`src/rtl/cic_pkg.sv`:
```
// Shared definitions for the CIC filter blocks: output-reduction width, parameter range
// checks and a width-generic signed sample type.
package cic_pkg;

  // Widest sample any CIC block carries. Narrower samples live in the low bits.
  localparam int unsigned CIC_MAX_WIDTH = 64;

  typedef logic signed [CIC_MAX_WIDTH-1:0] cic_sample_t;

  // Number of LSBs removed when narrowing the filter output.
  function automatic int unsigned cic_drop(int unsigned w_inp, int unsigned w_out);
    return (w_inp >= w_out) ? (w_inp - w_out) : 0;
  endfunction

  // Legal parameter set for the comb section.
  function automatic bit cic_params_ok(int unsigned w_inp, int unsigned w_out,
                                       int unsigned stages, int unsigned diff_delay);
    return (w_out >= 1) && (w_inp >= w_out) && (w_inp <= CIC_MAX_WIDTH) &&
           (stages >= 1) && (stages <= 8) && (diff_delay >= 1) && (diff_delay <= 4);
  endfunction

  // Interpret the low 'width' bits of a raw vector as a signed sample.
  function automatic cic_sample_t cic_sext(logic [CIC_MAX_WIDTH-1:0] value,
                                           int unsigned width);
    cic_sample_t res;
    res = '0;
    for (int unsigned i = 0; i < CIC_MAX_WIDTH; i++) begin
      res[i] = (i < width) ? value[i] : value[width-1];
    end
    return res;
  endfunction

endpackage

```
`src/rtl/comb_stage.sv`:
```
// One CIC differentiator: y[n] = x[n] - x[n-DIFF_DELAY], modulo 2^WIDTH.
// Delay line and output register only move on a valid input.
module comb_stage #(
  parameter int unsigned WIDTH      = 24,
  parameter int unsigned DIFF_DELAY = 1
) (
  input  logic             clk,
  input  logic             reset_n,
  input  logic             clear,
  input  logic [WIDTH-1:0] in_data,
  input  logic             in_valid,
  output logic [WIDTH-1:0] out_data,
  output logic             out_valid
);

  logic [WIDTH-1:0] dly_q [DIFF_DELAY];
  logic [WIDTH-1:0] diff;

  // Wrapping subtraction; integrator overflow cancels here.
  assign diff = in_data - dly_q[DIFF_DELAY-1];

  // Delay line, result register and valid flag; clear flushes like reset.
  always_ff @(posedge clk or negedge reset_n) begin
    if (!reset_n) begin
      for (int i = 0; i < DIFF_DELAY; i++) dly_q[i] <= '0;
      out_data  <= '0;
      out_valid <= 1'b0;
    end else if (clear) begin
      for (int i = 0; i < DIFF_DELAY; i++) dly_q[i] <= '0;
      out_data  <= '0;
      out_valid <= 1'b0;
    end else begin
      out_valid <= in_valid;
      if (in_valid) begin
        out_data <= diff;
        dly_q[0] <= in_data;
        for (int i = 1; i < DIFF_DELAY; i++) dly_q[i] <= dly_q[i-1];
      end
    end
  end

endmodule

```
`src/rtl/cic_comb_chain.sv`:
```
// CIC decimator comb section: STAGES chained differentiators followed by a registered
// width reduction to DATA_WIDTH_OUT bits.
// Build option: define CIC_COMB_ROUND_EN for round-half-up with positive saturation on
// the output reduction; otherwise the reduction is a plain floor truncation.
module cic_comb_chain
  import cic_pkg::*;
#(
  parameter int unsigned DATA_WIDTH_INP = 24,
  parameter int unsigned DATA_WIDTH_OUT = 16,
  parameter int unsigned STAGES         = 3,
  parameter int unsigned DIFF_DELAY     = 1
) (
  input  logic                             clk,
  input  logic                             reset_n,
  input  logic                             clear,
  input  logic signed [DATA_WIDTH_INP-1:0] inp_samp_data,
  input  logic                             inp_samp_str,
  output logic signed [DATA_WIDTH_OUT-1:0] out_samp_data,
  output logic                             out_samp_str
);

  localparam int unsigned DROP = cic_drop(DATA_WIDTH_INP, DATA_WIDTH_OUT);

  if (!cic_params_ok(DATA_WIDTH_INP, DATA_WIDTH_OUT, STAGES, DIFF_DELAY)) begin : g_param_err
    $error("cic_comb_chain: illegal parameter set");
  end

  // Index 0 is the chain input; index k is the output of stage k.
  logic [DATA_WIDTH_INP-1:0] stage_data  [STAGES+1];
  logic [STAGES:0]           stage_valid;

  assign stage_data[0]  = inp_samp_data;
  assign stage_valid[0] = inp_samp_str;

  for (genvar k = 0; k < STAGES; k++) begin : g_stage
    comb_stage #(
      .WIDTH      (DATA_WIDTH_INP),
      .DIFF_DELAY (DIFF_DELAY)
    ) u_stage (
      .clk       (clk),
      .reset_n   (reset_n),
      .clear     (clear),
      .in_data   (stage_data[k]),
      .in_valid  (stage_valid[k]),
      .out_data  (stage_data[k+1]),
      .out_valid (stage_valid[k+1])
    );
  end

  logic [DATA_WIDTH_INP-1:0] chain_out;
  logic [DATA_WIDTH_OUT-1:0] reduced;

  assign chain_out = stage_data[STAGES];

`ifdef CIC_COMB_ROUND_EN
  if (DROP > 0) begin : g_round
    localparam logic [DATA_WIDTH_INP-1:0] HALF    = DATA_WIDTH_INP'(1) << (DROP - 1);
    localparam logic [DATA_WIDTH_OUT-1:0] MAX_POS = {1'b0, {(DATA_WIDTH_OUT-1){1'b1}}};

    logic [DATA_WIDTH_INP-1:0] sum;
    logic                      ovf;
    logic                      unused_sum_low;

    assign sum            = chain_out + HALF;
    // Adding a positive constant can only overflow from positive to negative.
    assign ovf            = ~chain_out[DATA_WIDTH_INP-1] & sum[DATA_WIDTH_INP-1];
    assign unused_sum_low = ^sum[DROP-1:0];

    // Round half up, clamping to the largest positive code on overflow.
    always_comb begin
      reduced = sum[DATA_WIDTH_INP-1 -: DATA_WIDTH_OUT];
      if (ovf) reduced = MAX_POS;
    end
  end else begin : g_no_round
    assign reduced = chain_out;
  end
`else
  if (DROP > 0) begin : g_trunc
    logic unused_low;
    assign unused_low = ^chain_out[DROP-1:0];
  end
  assign reduced = chain_out[DATA_WIDTH_INP-1 -: DATA_WIDTH_OUT];
`endif

  // Output register: data held between strobes, one strobe per accepted input.
  always_ff @(posedge clk or negedge reset_n) begin
    if (!reset_n) begin
      out_samp_data <= '0;
      out_samp_str  <= 1'b0;
    end else if (clear) begin
      out_samp_data <= '0;
      out_samp_str  <= 1'b0;
    end else begin
      out_samp_str <= stage_valid[STAGES];
      if (stage_valid[STAGES]) out_samp_data <= reduced;
    end
  end

endmodule

```
`config.mk`:
```
export PLATFORM = asap7
export DESIGN_NAME = cic_comb_chain
export DESIGN_NICKNAME = d
export VERILOG_FILES = /design/src/rtl/cic_pkg.sv /design/src/rtl/comb_stage.sv /design/src/rtl/cic_comb_chain.sv
export SDC_FILE = /design/constraint.sdc
export NUM_CORES = 1
export LEC_CHECK = 0
export ABC_AREA = 1
export BUFFER_PORTS_ARGS = -buffer_cell BUFx3_ASAP7_75t_R
export CAP_MARGIN = 20
export CORE_MARGIN = 1.5
export CORE_UTILIZATION = 55
export CORNER = TC
export DETAILED_ROUTE_END_ITERATION = 10
export GPL_TIMING_DRIVEN = 0
export PLACE_DENSITY = 0.73
export SYNTH_ARGS = -nofsm -noshare
export SYNTH_HDL_FRONTEND = slang
export SYNTH_SLANG_ARGS = --single-unit
export TNS_END_PERCENT = 5
```
`constraint.sdc`:
```
# times in ps, capacitances in fF
create_clock -name clk -period 550 [get_ports clk]
set_input_delay 0 -clock clk [delete_from_list [all_inputs] [get_ports clk]]
set_output_delay 0 -clock clk [all_outputs]
set_load 3 [all_outputs]
```
`asap7_excerpts/config.mk`:
```
# From asap7/config.mk (excerpt)
# A value set with ?= is a default, which the design's own settings replace.
export DONT_USE_CELLS          = *x1p*_ASAP7* *xp*_ASAP7*
export DONT_USE_CELLS          += SDF* ICG*
export PLACE_DENSITY ?= 0.60
export MIN_ROUTING_LAYER       ?= M2
export MIN_CLK_ROUTING_LAYER   ?= M4
export MAX_ROUTING_LAYER       ?= M7
```
`asap7_excerpts/tech.lef`:
```
# From asap7/lef/asap7_tech_1x_201209.lef (excerpt)
LAYER M1
  TYPE ROUTING ;
  DIRECTION VERTICAL ;
  PITCH 0.036 ;
  WIDTH 0.018 ;
END M1
LAYER M2
  TYPE ROUTING ;
  DIRECTION HORIZONTAL ;
  WIDTH 0.018 ;
  PITCH 0.045 0.036 ;
END M2
LAYER M3
  TYPE ROUTING ;
  DIRECTION VERTICAL ;
  PITCH 0.036 ;
  WIDTH 0.018 ;
END M3
LAYER M4
  TYPE ROUTING ;
  DIRECTION HORIZONTAL ;
  PITCH 0.048 ;
  WIDTH 0.024 ;
END M4
LAYER M5
  TYPE ROUTING ;
  DIRECTION VERTICAL ;
  PITCH 0.048 ;
  WIDTH 0.024 ;
END M5
LAYER M6
  TYPE ROUTING ;
  DIRECTION HORIZONTAL ;
  PITCH 0.064 ;
  WIDTH 0.032 ;
END M6
LAYER M7
  TYPE ROUTING ;
  DIRECTION VERTICAL ;
  PITCH 0.064 ;
  WIDTH 0.032 ;
  TYPE ROUTING ;
  DIRECTION VERTICAL ;
END M7
# From asap7/lef/asap7sc7p5t_28_R_1x_220121a.lef (excerpt)
SITE asap7sc7p5t
  CLASS CORE ;
  SIZE 0.054 BY 0.270 ;
END asap7sc7p5t
```
`asap7_excerpts/setRC.tcl`:
```
# From asap7/setRC.tcl (excerpt)
# Resistance in kohm and capacitance in fF, per um of wire. Final timing uses extracted values instead.
set_layer_rc -layer M2 -resistance 4.62311E-02 -capacitance 1.84542E-01
set_layer_rc -layer M3 -resistance 3.63251E-02 -capacitance 1.53955E-01
set_layer_rc -layer M4 -resistance 2.03083E-02 -capacitance 1.89434E-01
set_layer_rc -layer M5 -resistance 1.93005E-02 -capacitance 1.71593E-01
set_layer_rc -layer M6 -resistance 1.18619E-02 -capacitance 1.76146E-01
set_layer_rc -layer M7 -resistance 1.25311E-02 -capacitance 1.47030E-01
set_wire_rc -signal -resistance 3.23151E-02 -capacitance 1.73323E-01
set_wire_rc -clock -resistance 5.13971E-02 -capacitance 1.44549E-01
```
`asap7_excerpts/cells.lib`:
```
/* An excerpt, not the whole library; the values are those that the flow read. Cells: for some kinds
   of gate, the type with the most instances after synthesis (run 1). It also covers part of the
   worst setup path after synthesis (run 1). Some of that path's arcs have their delay table, in
   full. Of an arc's conditions, only those that set its delay on the path are kept. Further tables
   are examples, with their first few index points only. Units and nominal conditions, the same in
   each file, are given once. Everything else is left out. */
/* asap7/lib/NLDM/asap7sc7p5t_INVBUF_RVT_TT_nldm_220122.lib.gz */
library (asap7sc7p5t_INVBUF_RVT_TT_nldm_211120) {
  delay_model : table_lookup;
  capacitive_load_unit (1,ff);
  leakage_power_unit : "1pW";
  time_unit : "1ps";
  voltage_unit : "1V";
  input_threshold_pct_fall : 50;
  input_threshold_pct_rise : 50;
  nom_temperature : 25;
  nom_voltage : 0.7;
  output_threshold_pct_fall : 50;
  output_threshold_pct_rise : 50;
  slew_lower_threshold_pct_fall : 10;
  slew_lower_threshold_pct_rise : 10;
  slew_upper_threshold_pct_fall : 90;
  slew_upper_threshold_pct_rise : 90;
  operating_conditions (PVT_0P7V_25C) {
    process : 1;
    temperature : 25;
    voltage : 0.7;
  }
  cell (INVx1_ASAP7_75t_R) {
    area : 0.04374;
    leakage_power () {
      value : 51.1588;
    }
    pin (Y) {
      direction : output;
      function : "!A";
      max_capacitance : 46.08;
    }
    pin (A) {
      direction : input;
      capacitance : 0.619928;
      rise_capacitance : 0.619928;
      fall_capacitance : 0.619647;
    }
  }
}
/* asap7/lib/NLDM/asap7sc7p5t_OA_RVT_TT_nldm_211120.lib.gz */
library (asap7sc7p5t_OA_RVT_TT_nldm_211120) {
  lu_table_template (delay_template_7x7_x1) {
    variable_1 : input_net_transition;
    variable_2 : total_output_net_capacitance;
  }
  cell (OAI21x1_ASAP7_75t_R) {
    area : 0.11664;
    pin (Y) {
      direction : output;
      function : "(!A1 * !A2) + (!B)";
      max_capacitance : 46.08;
      timing () {
        related_pin : "A2";
        timing_sense : negative_unate;
        timing_type : combinational;
        cell_fall (delay_template_7x7_x1) {
          index_1 ("5, 10, 20, 40, 80, 160, 320");
          index_2 ("0.72, 1.44, 2.88, 5.76, 11.52, 23.04, 46.08");
          values ( \
            "7.93771, 10.0274, 14.1564, 22.3488, 38.6922, 71.3622, 136.674", \
            "9.15038, 11.2579, 15.4091, 23.6117, 39.9646, 72.624, 137.934", \
            "11.1191, 13.4981, 17.8524, 26.0543, 42.4635, 75.1129, 140.378", \
            "14.0621, 16.9359, 21.9755, 30.9006, 47.2554, 79.7916, 145.194", \
            "17.9028, 21.7487, 28.0838, 38.6772, 56.7831, 89.4328, 155.082", \
            "22.6691, 27.8013, 36.4449, 50.1675, 72.1214, 108.749, 174.267", \
            "28.2211, 35.3071, 47.0391, 65.5644, 94.2023, 138.655, 212.516" \
          );
        }
      }
    }
    pin (A1) {
      direction : input;
      capacitance : 1.1124;
      rise_capacitance : 1.1124;
      fall_capacitance : 1.09705;
    }
    pin (A2) {
      direction : input;
      capacitance : 0.952497;
      rise_capacitance : 0.952497;
      fall_capacitance : 0.952422;
    }
    pin (B) {
      direction : input;
      capacitance : 1.25069;
      rise_capacitance : 1.24855;
      fall_capacitance : 1.25069;
    }
  }
}
/* asap7/lib/NLDM/asap7sc7p5t_SEQ_RVT_TT_nldm_220123.lib */
library (asap7sc7p5t_SEQ_RVT_TT_nldm_220123) {
  power_lut_template (passive_power_template_7x1) {
    variable_1 : input_transition_time;
  }
  cell (DFFASRHQNx1_ASAP7_75t_R) {
    area : 0.37908;
    leakage_power () {
      value : 288.555;
    }
    pin (QN) {
      direction : output;
      function : "IQN";
      max_capacitance : 46.08;
    }
    pin (CLK) {
      direction : input;
      capacitance : 0.462899;
      rise_capacitance : 0.462899;
      fall_capacitance : 0.461096;
      internal_power () {
        when : "(!D * !RESETN * !SETN * !QN)";
        rise_power (passive_power_template_7x1) {
          index_1 ("5, 10, 20");
          values ( \
            "0.267014, 0.264108, 0.259228" \
          );
        }
      }
    }
    pin (D) {
      direction : input;
      capacitance : 0.561679;
      rise_capacitance : 0.561679;
      fall_capacitance : 0.558755;
    }
    pin (RESETN) {
      direction : input;
      capacitance : 0.73979;
      rise_capacitance : 0.73979;
      fall_capacitance : 0.737324;
    }
    pin (SETN) {
      direction : input;
      capacitance : 1.07945;
      rise_capacitance : 1.07724;
      fall_capacitance : 1.07945;
    }
    ff (IQN,IQNN) {
      clear : "!SETN";
      clocked_on : "CLK";
      next_state : "!D";
      preset : "!RESETN";
    }
  }
}
/* asap7/lib/NLDM/asap7sc7p5t_SIMPLE_RVT_TT_nldm_211120.lib.gz */
library (asap7sc7p5t_SIMPLE_RVT_TT_nldm_211120) {
  lu_table_template (delay_template_7x7_x1) {
    variable_1 : input_net_transition;
    variable_2 : total_output_net_capacitance;
  }
  power_lut_template (power_template_7x7_x1) {
    variable_1 : input_transition_time;
    variable_2 : total_output_net_capacitance;
  }
  cell (FAx1_ASAP7_75t_R) {
    area : 0.20412;
    pin (CON) {
      direction : output;
      function : "(!A * !B) + (!A * !CI) + (!B * !CI)";
      max_capacitance : 46.08;
      timing () {
        related_pin : "CI";
        timing_sense : negative_unate;
        timing_type : combinational;
        when : "(!A * B)";
        cell_rise (delay_template_7x7_x1) {
          index_1 ("5, 10, 20, 40, 80, 160, 320");
          index_2 ("0.72, 1.44, 2.88, 5.76, 11.52, 23.04, 46.08");
          values ( \
            "18.5292, 24.3588, 35.7799, 58.4032, 103.493, 193.529, 373.62", \
            "20.0723, 25.8776, 37.3081, 60.1437, 105.255, 195.299, 375.353", \
            "23.0903, 28.9828, 40.3977, 63.193, 108.287, 198.24, 378.392", \
            "29.4827, 35.5839, 47.0042, 69.6555, 114.823, 204.723, 384.704", \
            "38.4409, 46.6601, 60.2238, 83.0802, 127.573, 217.715, 398.184", \
            "50.8361, 61.5532, 79.7082, 108.747, 155.583, 244.996, 424.536", \
            "67.4513, 81.5754, 105.874, 144.815, 205.82, 300.854, 479.231" \
          );
        }
      }
    }
    pin (SN) {
      direction : output;
      function : "(A * B * !CI) + (A * !B * CI) + (!A * B * CI) + (!A * !B * !CI)";
      max_capacitance : 46.08;
    }
    pin (A) {
      direction : input;
      capacitance : 1.82696;
      rise_capacitance : 1.82329;
      fall_capacitance : 1.82696;
    }
    pin (B) {
      direction : input;
      capacitance : 1.99671;
      rise_capacitance : 1.99586;
      fall_capacitance : 1.99671;
    }
    pin (CI) {
      direction : input;
      capacitance : 1.49446;
      rise_capacitance : 1.4923;
      fall_capacitance : 1.49446;
    }
  }
  cell (NAND2x1_ASAP7_75t_R) {
    area : 0.08748;
    leakage_power () {
      value : 91.2355;
    }
    pin (Y) {
      direction : output;
      function : "(!A) + (!B)";
      max_capacitance : 46.08;
      internal_power () {
        related_pin : "B";
        rise_power (power_template_7x7_x1) {
          index_1 ("5, 10");
          index_2 ("0.72, 1.44");
          values ( \
            "0.193895, 0.201608", \
            "0.186267, 0.19231" \
          );
        }
      }
    }
    pin (A) {
      direction : input;
      capacitance : 0.990183;
      rise_capacitance : 0.990183;
      fall_capacitance : 0.953971;
    }
    pin (B) {
      direction : input;
      capacitance : 0.990331;
      rise_capacitance : 0.988843;
      fall_capacitance : 0.990331;
    }
  }
}
```
### The excerpt's cells in the synthesized netlist (run 1)

Instances and area:

| cell | number | area of all instances (um^2) |
|---|---|---|
| INVx1 | 263 | 11.504 |
| NAND2x1 | 182 | 15.921 |
| DFFASRHQNx1 | 156 | 59.136 |
| OAI21x1 | 155 | 18.079 |
| FAx1 | 2 | 0.408 |
| types not in the excerpt (28) | 630 | 70.451 |
| all cells | 1388 | 175.499 |

### Worst setup path after synthesis (run 1), arc by arc

Ideal clock, no wire load.

| start of the path | value |
|---|---|
| kind | flip-flop to flip-flop |
| clock arrival at the launching flip-flop | 0.0 ps |

Arcs:

| cell | timing arc | edge in and out | input slew (ps) | output load (fF) | cell delay (ps) |
|---|---|---|---|---|---|
| DFFASRHQNx1 | CLK -> QN | rise -> fall | 0.0 | 2.59 | 63.7 |
| NOR2x1 | A -> Y | fall -> rise | 36.1 | 1.58 | 20.5 |
| INVx1 | A -> Y | rise -> fall | 22.0 | 1.49 | 14.0 |
| FAx1 | CI -> CON | fall -> rise | 15.3 | 3.75 | 45.9 |
| INVx1 | A -> Y | rise -> fall | 85.6 | 2.07 | 28.5 |
| AOI21x1 | A1 -> Y | fall -> rise | 32.4 | 3.14 | 26.3 |
| NOR2x1 | B -> Y | rise -> fall | 36.1 | 1.10 | 16.7 |
| OAI21x1 | A1 -> Y | fall -> rise | 16.9 | 2.96 | 23.0 |
| OAI21x1 | A2 -> Y | rise -> fall | 33.7 | 1.48 | 16.0 |
| AND2x2 | B -> Y | fall -> fall | 18.3 | 1.10 | 23.0 |
| OAI21x1 | A1 -> Y | fall -> rise | 9.0 | 0.56 | 10.9 |

| end of the path | value |
|---|---|
| arrival | 288.5 ps |
| required time | 526.9 ps |
| setup slack | 238.4 ps |

==> results of run 1 <==
[cell usage in the layout, fill, tap and decap left out, types with 3 or more instances in the layout]
cell type / n
OAI21x1: 155
AO32x1: 13
BUFx6f: 3
XOR2x2: 37
OR3x1: 5
NOR2x1: 138
INVx2: 3
BUFx2: 140
XNOR2x2: 42
AND2x2: 84
MAJx2: 4
AO22x1: 94
NAND2x2: 5
TIEHIx1: 156
DFFASRHQNx1: 156
AND3x1: 4
NOR3x1: 4
BUFx10: 21
AO21x1: 24
OAI22x1: 22
AOI21x1: 85
INVx1: 263
XNOR2x1: 3
NAND2x1: 182
BUFx8: 3
OA21x2: 9
BUFx3: 42
OR2x2: 11
[power groups by stage]
stage / Sequential [W] / Combinational (W) / Clock, W
floorplan: 0.000255 / 0.000415 / 0
global placement: 0.000257 / 0.000468 / 0
detailed placement: 0.000258 / 0.000474 / 0
CTS: 0.000253 / 0.000489 / 0.000317
global route: 0.000254 / 0.000513 / 0.000328
finish: 0.000253 / 0.000488 / 0.000313
[state kept, by name, indices dropped and copies added, names as in the netlist]
register / count
g_stage.u_stage.dly_q: 72
g_stage.u_stage.out_data: 64
g_stage.u_stage.out_valid: 3
out_samp_data: 16
out_samp_str: 1
[stage by stage]
stage	setup WS [ps]	util	std cells
after global placement	211	0.607	1716
after global routing	187	0.652	1857
final	206	0.652	1857
after detailed placement	207	0.610	1718
after CTS	204	0.652	1857
after floorplan	238	-	1543
[worst min-delay path: stages]
cell	delay, ps
BUFx2	15
BUFx3	18
BUFx2	19
AND2x2	22
BUFx2	28
[per-layer routing]
layer,vias up,part of all wire,GRT usage
M7,-,0,0
M6,0,0,0
M5,0,0.014,0.0173
M4,37,0.051,0.0184
M3,315,0.57,0.218
M2,6659,0.37,0.194
M1,4929,-,-
[worst min path at each step]
stage	slack, ps	cells past startpoint	startpoint	to
after floorplan	-21	0	reset_n	g_stage[0].u_stage.dly_q[0]
after global placement	24	2	inp_samp_data[23]	g_stage[0].u_stage.dly_q[23]
after detailed placement	17	1	reset_n	out_samp_data[0]
after CTS	0.04	6	inp_samp_data[14]	g_stage[0].u_stage.dly_q[14]
after global routing	0.7	6	inp_samp_data[22]	g_stage[0].u_stage.dly_q[22]
final	4	5	inp_samp_str	g_stage[0].u_stage.out_valid
[layout make-up]
| class | count | area, µm² | share of cell area |
|---|---|---|---|
| Multi-Input combinational cell | 931 | 102 | 0.499 |
| Sequential cell | 156 | 59.1 | 0.290 |
| Timing Repair Buffer | 155 | 12.7 | 0.0622 |
| Inverter | 266 | 11.7 | 0.0573 |
| Tie cell | 156 | 6.82 | 0.0335 |
| Clock buffer | 26 | 4.99 | 0.0244 |
| Tap cell | 130 | 3.79 | 0.0186 |
| Buffer | 34 | 2.78 | 0.0137 |
| Clock inverter | 3 | 0.248 | 0.00122 |
[kinds of logic (layout without fill, tap and decap cells)]
kind of cell,Yosys count,after routing
xor+xnor,84,84
flops,156,156
buf+inv,300,484
fa+ha+maj,6,6
compound gates,403,403
simple gates,438,438
other cells,1,156
==> qor.yml, run 1 <==
cts_hold_buf: 110
synth.avg_cell_area_um2: 0.126
grt_max_degree: 58
cp_common_cell: "OAI21x1"
timing.fmax_ghz: 2.91
leakagePower_nw: 144
fin_skew_ps: 5.94
yosys.area.top_type: "DFFASRHQNx1"
fp.dieH_um: 20.9
dieArea_um2: 435
worstSetupPathType: "reg2reg"
pwr-share-clk: 0.297
synth_cell_types: 33
ant_nets: 0
dp_hpwl_mm: 2.57
r2r-end: "g_stage[0].u_stage.out_data[20]"
vdd_drop_max_v: 0.00213
drive_gt1_frac: 0.241
cp.buffers_inverters: 2
n_fill_cell: 1642
area_delta_synth_final_pct: 16.2
crit_required_ps: 615
cts_root_buf: "BUFx4"
synth_warnings: 1
drv_slew: 0
synth_adder_area_share: 0.00532
max-slew-margin-rel: 0.326
grt_pass1_wl_mm: 5.37
routed-wl-m4_um: 161
slowest_stage: "DFFASRHQNx1"
synth_top_flop_cell: "DFFASRHQNx1"
synth_xor_area_frac: 0.0772
synthCells: 1388
cts_made_buffers: 17
route.m3.wl_mm: 1.82
finalNetCount: 1747
cts_max_level: 4
synth_comb_area_leader: "compound AO/OA/AOI/OAI gates"
cap_violations: 0
setup_violations: 0
crit_start: "g_stage[0].u_stage.dly_q[0]"
ys_seq_area_frac: 0.337
cpPeakStageDelay_ps: 72
p_switching_w: 0.000445
fin_crit_ps: 344
rrSetupSlack_ps: 206
ff2ff_path_depth: 10
drc: 0
power_per_cell_area_nw_per_um2: 5160
ios: 45
synth_compound_area_frac: 0.275
cts_tree: "done"
wl_m2_mm: 1.16
end_kind: "register"
drtIter0Drc: 140
tightest_slew_ps: 216
fin_hold_ws_ps: 4.36
first_pass_iters: 3
critPathLaunchType: "register"
cts_setup_buffers: 0
cts_sinks: 156
num_vias: 11940
die_w_um: 20.9
cts_max_path_buffers: 2
regToRegStartpoint: "g_stage[0].u_stage.dly_q[0]"
fp.coreArea_um2: 313
synthTopCellsByCount: "INVx1, NAND2x1, DFFASRHQNx1"
clk_latency_ps: 86
crit_chain: "NOR2x1, INVx1, FAx1, INVx1, AOI21x1, NOR2x1, OAI21x1, OAI21x1, AND2x2, OAI21x1"
period_share: 0.626
ys_ff_latch: 156
cp-endpoint: "g_stage[0].u_stage.out_data[20]"
hold_path_class: "in2reg"
fin_area_um2: 204
io_buffers: 43
viasPerCell: 6.43
switching_share: 0.423
yosysMostFrequentCell: "INVx1"
cp_max_fo: 4
initial_core_util: 0.561
seq_power_share: 0.240
status: "finished clean"
combinationalPowerShare: 0.463
yosys.area_share.simple: 0.223
clk_pin_slew_ps: 16
routedWlPerCell_um: 1.72
place.gp.congestion: 0.535
first_global_vias: 11488
cp_top_family: "compound AO/OA/AOI/OAI gates"
synth_area_leaders: "DFFASRHQNx1, OAI21x1, NAND2x1"
p_total_w: 0.00105
final.setup.tns_ps: 0
syn-cell-area_um2: 175
grt_setup_unrepaired: "false"
antennaDiodeCount: 0
placed_area_um2: 191
wl_mm: 3.19
synth-async-reset-ratio: 1.00
track_usage: 0.0932
finalHoldViolations: 0
overflow: 0
synth_top_cell_area_share: 0.337
worstPathArrival_ps: 409
cts.repair.resized: 0
p_int_w: 0.000608
num_rows: 65
cp_num_cells: 10
Power figures use the tool's default switching activity.
==> run 2, diff against run 1 <==
==> constraint.sdc (replaced) <==
# times in ps, capacitances in fF
create_clock -name clk -period 340 [get_ports clk]
set_input_delay 0 -clock clk [delete_from_list [all_inputs] [get_ports clk]]
set_output_delay 0 -clock clk [all_outputs]
set_load 3 [all_outputs]
==> qor.yml, run 2 (same netlist as run 1, synthesis figures left out) <==
largestRegisters: "g_stage.u_stage.dly_q x72, g_stage.u_stage.out_data x64, out_samp_data x16"
io_buffers: 43  # unchanged
dieArea_um2: 435  # unchanged
top_register: "g_stage.u_stage.dly_q"
area_delta_synth_final_pct: 16.4
ant_nets: 0  # unchanged
worstPathArrival_ps: 391  # -18 ps
place.gp.congestion: 0.535  # unchanged
cp_common_cell: "OAI21x1"
n_fill_cell: 1642  # unchanged
fin_crit_ps: 326  # -18.3 ps
grt_pass1_wl_mm: 5.37  # +0.11%
finalNetCount: 1750  # +0.17%
mostFrequentLayoutCells: "INVx1, NAND2x1, DFFASRHQNx1, TIEHIx1, OAI21x1"
num_rows: 65  # unchanged
drc: 0  # unchanged
cp_top_family: "compound AO/OA/AOI/OAI gates"
cts_max_level: 4  # unchanged
routedWlPerCell_um: 1.71  # -0.22%
first_global_vias: 11494  # +0.052%
cts_tree: "done"
drv_slew: 0  # unchanged
fin_skew_ps: 6.00  # +0.0561 ps
cts_made_buffers: 17  # unchanged
fp.dieH_um: 20.9  # unchanged
cts_max_path_buffers: 2  # unchanged
leakagePower_nw: 145  # +0.29%
drtIter0Drc: 151  # +7.9%
rrSetupSlack_ps: 14  # -192 ps
antennaDiodeCount: 0  # unchanged
whs_endpoint: "g_stage[0].u_stage.out_valid"
status: "finished clean"
cts_root_buf: "BUFx4"
final.setup.tns_ps: 0  # unchanged
largest_reg_flops: 72  # unchanged
place_ws_ps: -2.79  # -210 ps
worstSetupPathType: "reg2reg"
critPathLaunchType: "register"
grt_max_degree: 58  # unchanged
slowest_stage: "DFFASRHQNx1"
grt_setup_unrepaired: "false"
hold_path_class: "in2reg"
setup_violations: 0  # unchanged
crit_required_ps: 405  # -210 ps
min_from: "inp_samp_str"
period_share: 0.959  # +0.333
initial_core_util: 0.561  # unchanged
dp_hpwl_mm: 2.57  # unchanged
cts.repair.resized: 0  # unchanged
cp.buffers_inverters: 1  # -1
die_w_um: 20.9  # unchanged
track_usage: 0.0933  # +0.0000947
timing.final.ws_setup_ps: 14.1  # -192 ps
fp.coreArea_um2: 313  # unchanged
overflow: 0  # unchanged
ff2ff_path_depth: 10  # unchanged
finalHoldViolations: 0  # unchanged
viasPerCell: 6.39  # -0.55%
cap_violations: 0  # unchanged
clk_pin_slew_ps: 16  # about the same
first_pass_iters: 4  # +1
regToRegStartpoint: "g_stage[1].u_stage.dly_q[0]"
timing.fmax_ghz: 3.07  # +5.6%
drive_gt1_frac: 0.242  # +0.00132
cp_max_fo: 4  # unchanged
hold_depth: 5  # unchanged
num_vias: 11894  # -0.39%
max-slew-margin-rel: 0.328  # +0.00115
crit_chain: "INVx1, NAND2x1, FAx1, NOR2x1, OAI21x1, NOR2x1, OAI21x1, OAI21x1, AND2x2, OAI21x1"
vdd_drop_max_v: 0.00345  # +62%
cts_sinks: 156  # unchanged
r2r-end: "g_stage[1].u_stage.out_data[20]"
ios: 45  # unchanged
cpPeakStageDelay_ps: 63  # -9 ps
clk_latency_ps: 86  # about the same
wl_mm: 3.19  # about the same
tightest_slew_ps: 215  # -0.369 ps
final_common_cell: "INVx1"
power_per_cell_area_nw_per_um2: 8340  # +62%
end_kind: "register"
-- run 2: metal layers --
layer / global-route usage / wire, µm / part of all wire / up-vias
M7: 0 / 0 / 0 / -
M6: 0 / 0 / 0 / 0
M5: 0.0173 / 44 / 0.014 / 0
M4: 0.0184 / 161 / 0.051 / 37
M3: 0.218 / 1820 / 0.57 / 307
M2: 0.194 / 1160 / 0.37 / 6615
M1: - / - / - / 4935
-- run 2: worst register-to-register path: stages, from the launching register on --
cell	delay [ps]
DFFASRHQNx1	63
INVx1	24
NAND2x1	17
FAx1	41
NOR2x1	26
OAI21x1	30
NOR2x1	21
OAI21x1	29
OAI21x1	20
AND2x2	25
OAI21x1	11
-- run 2: cell type report --
cell class,count,area (µm²),area share
Multi-Input combinational cell,931,102,0.499
Sequential cell,156,59.1,0.290
Timing Repair Buffer,158,12.9,0.0633
Inverter,266,11.7,0.0572
Tie cell,156,6.82,0.0334
Clock buffer,26,4.99,0.0244
Tap cell,130,3.79,0.0186
Buffer,34,2.78,0.0136
Clock inverter,3,0.248,0.00121
-- run 2: worst max path at each step --
stage / depth (start not counted) / startpoint / endpoint
5_1_grt: 10 / g_stage[1].u_stage.dly_q[0] / g_stage[1].u_stage.out_data[20]
6_report: 10 / g_stage[1].u_stage.dly_q[0] / g_stage[1].u_stage.out_data[20]
3_3_place_gp: 10 / g_stage[0].u_stage.dly_q[0] / g_stage[0].u_stage.out_data[20]
4_1_cts: 10 / g_stage[1].u_stage.dly_q[0] / g_stage[1].u_stage.out_data[20]
2_1_floorplan: 10 / g_stage[0].u_stage.dly_q[0] / g_stage[0].u_stage.out_data[20]
3_5_place_dp: 10 / g_stage[0].u_stage.dly_q[0] / g_stage[0].u_stage.out_data[20]
-- run 2: what timing repair did --
| action | in CTS | in global routing |
|---|---|---|
| setup endpoints to repair | 1 | 1 |
| hold endpoints to repair | 161 | 0 |
| setup buffers | 1 | 1 |
| gates cloned | 0 | 0 |
| pin swaps | 1 | 2 |
| hold buffers | 111 | 0 |
-- run 2: through the flow --
step           power (W)  instance area, µm²  hold slack, ps  utilization  std cells
2_1_floorplan    0.00108                 182           -21.2            -       1543
5_1_grt          0.00177                 204           0.655        0.653       1860
6_report         0.00170                 204            4.34        0.653       1860
3_5_place_dp     0.00118                 191            17.4        0.610       1718
3_3_place_gp     0.00117                 190            23.8        0.607       1716
4_1_cts          0.00171                 204          0.0379        0.653       1859
-- run 2: power by group --
group / total, W / internal, W / leakage [nW] / switching, W
clock: 0.000506 / 0.000302 / 7.63 / 0.000204
combinational: 0.000789 / 0.000308 / 114 / 0.000482
sequential: 0.000409 / 0.000374 / 22.9 / 0.0000345
total: 0.00170 / 0.000984 / 145 / 0.000720
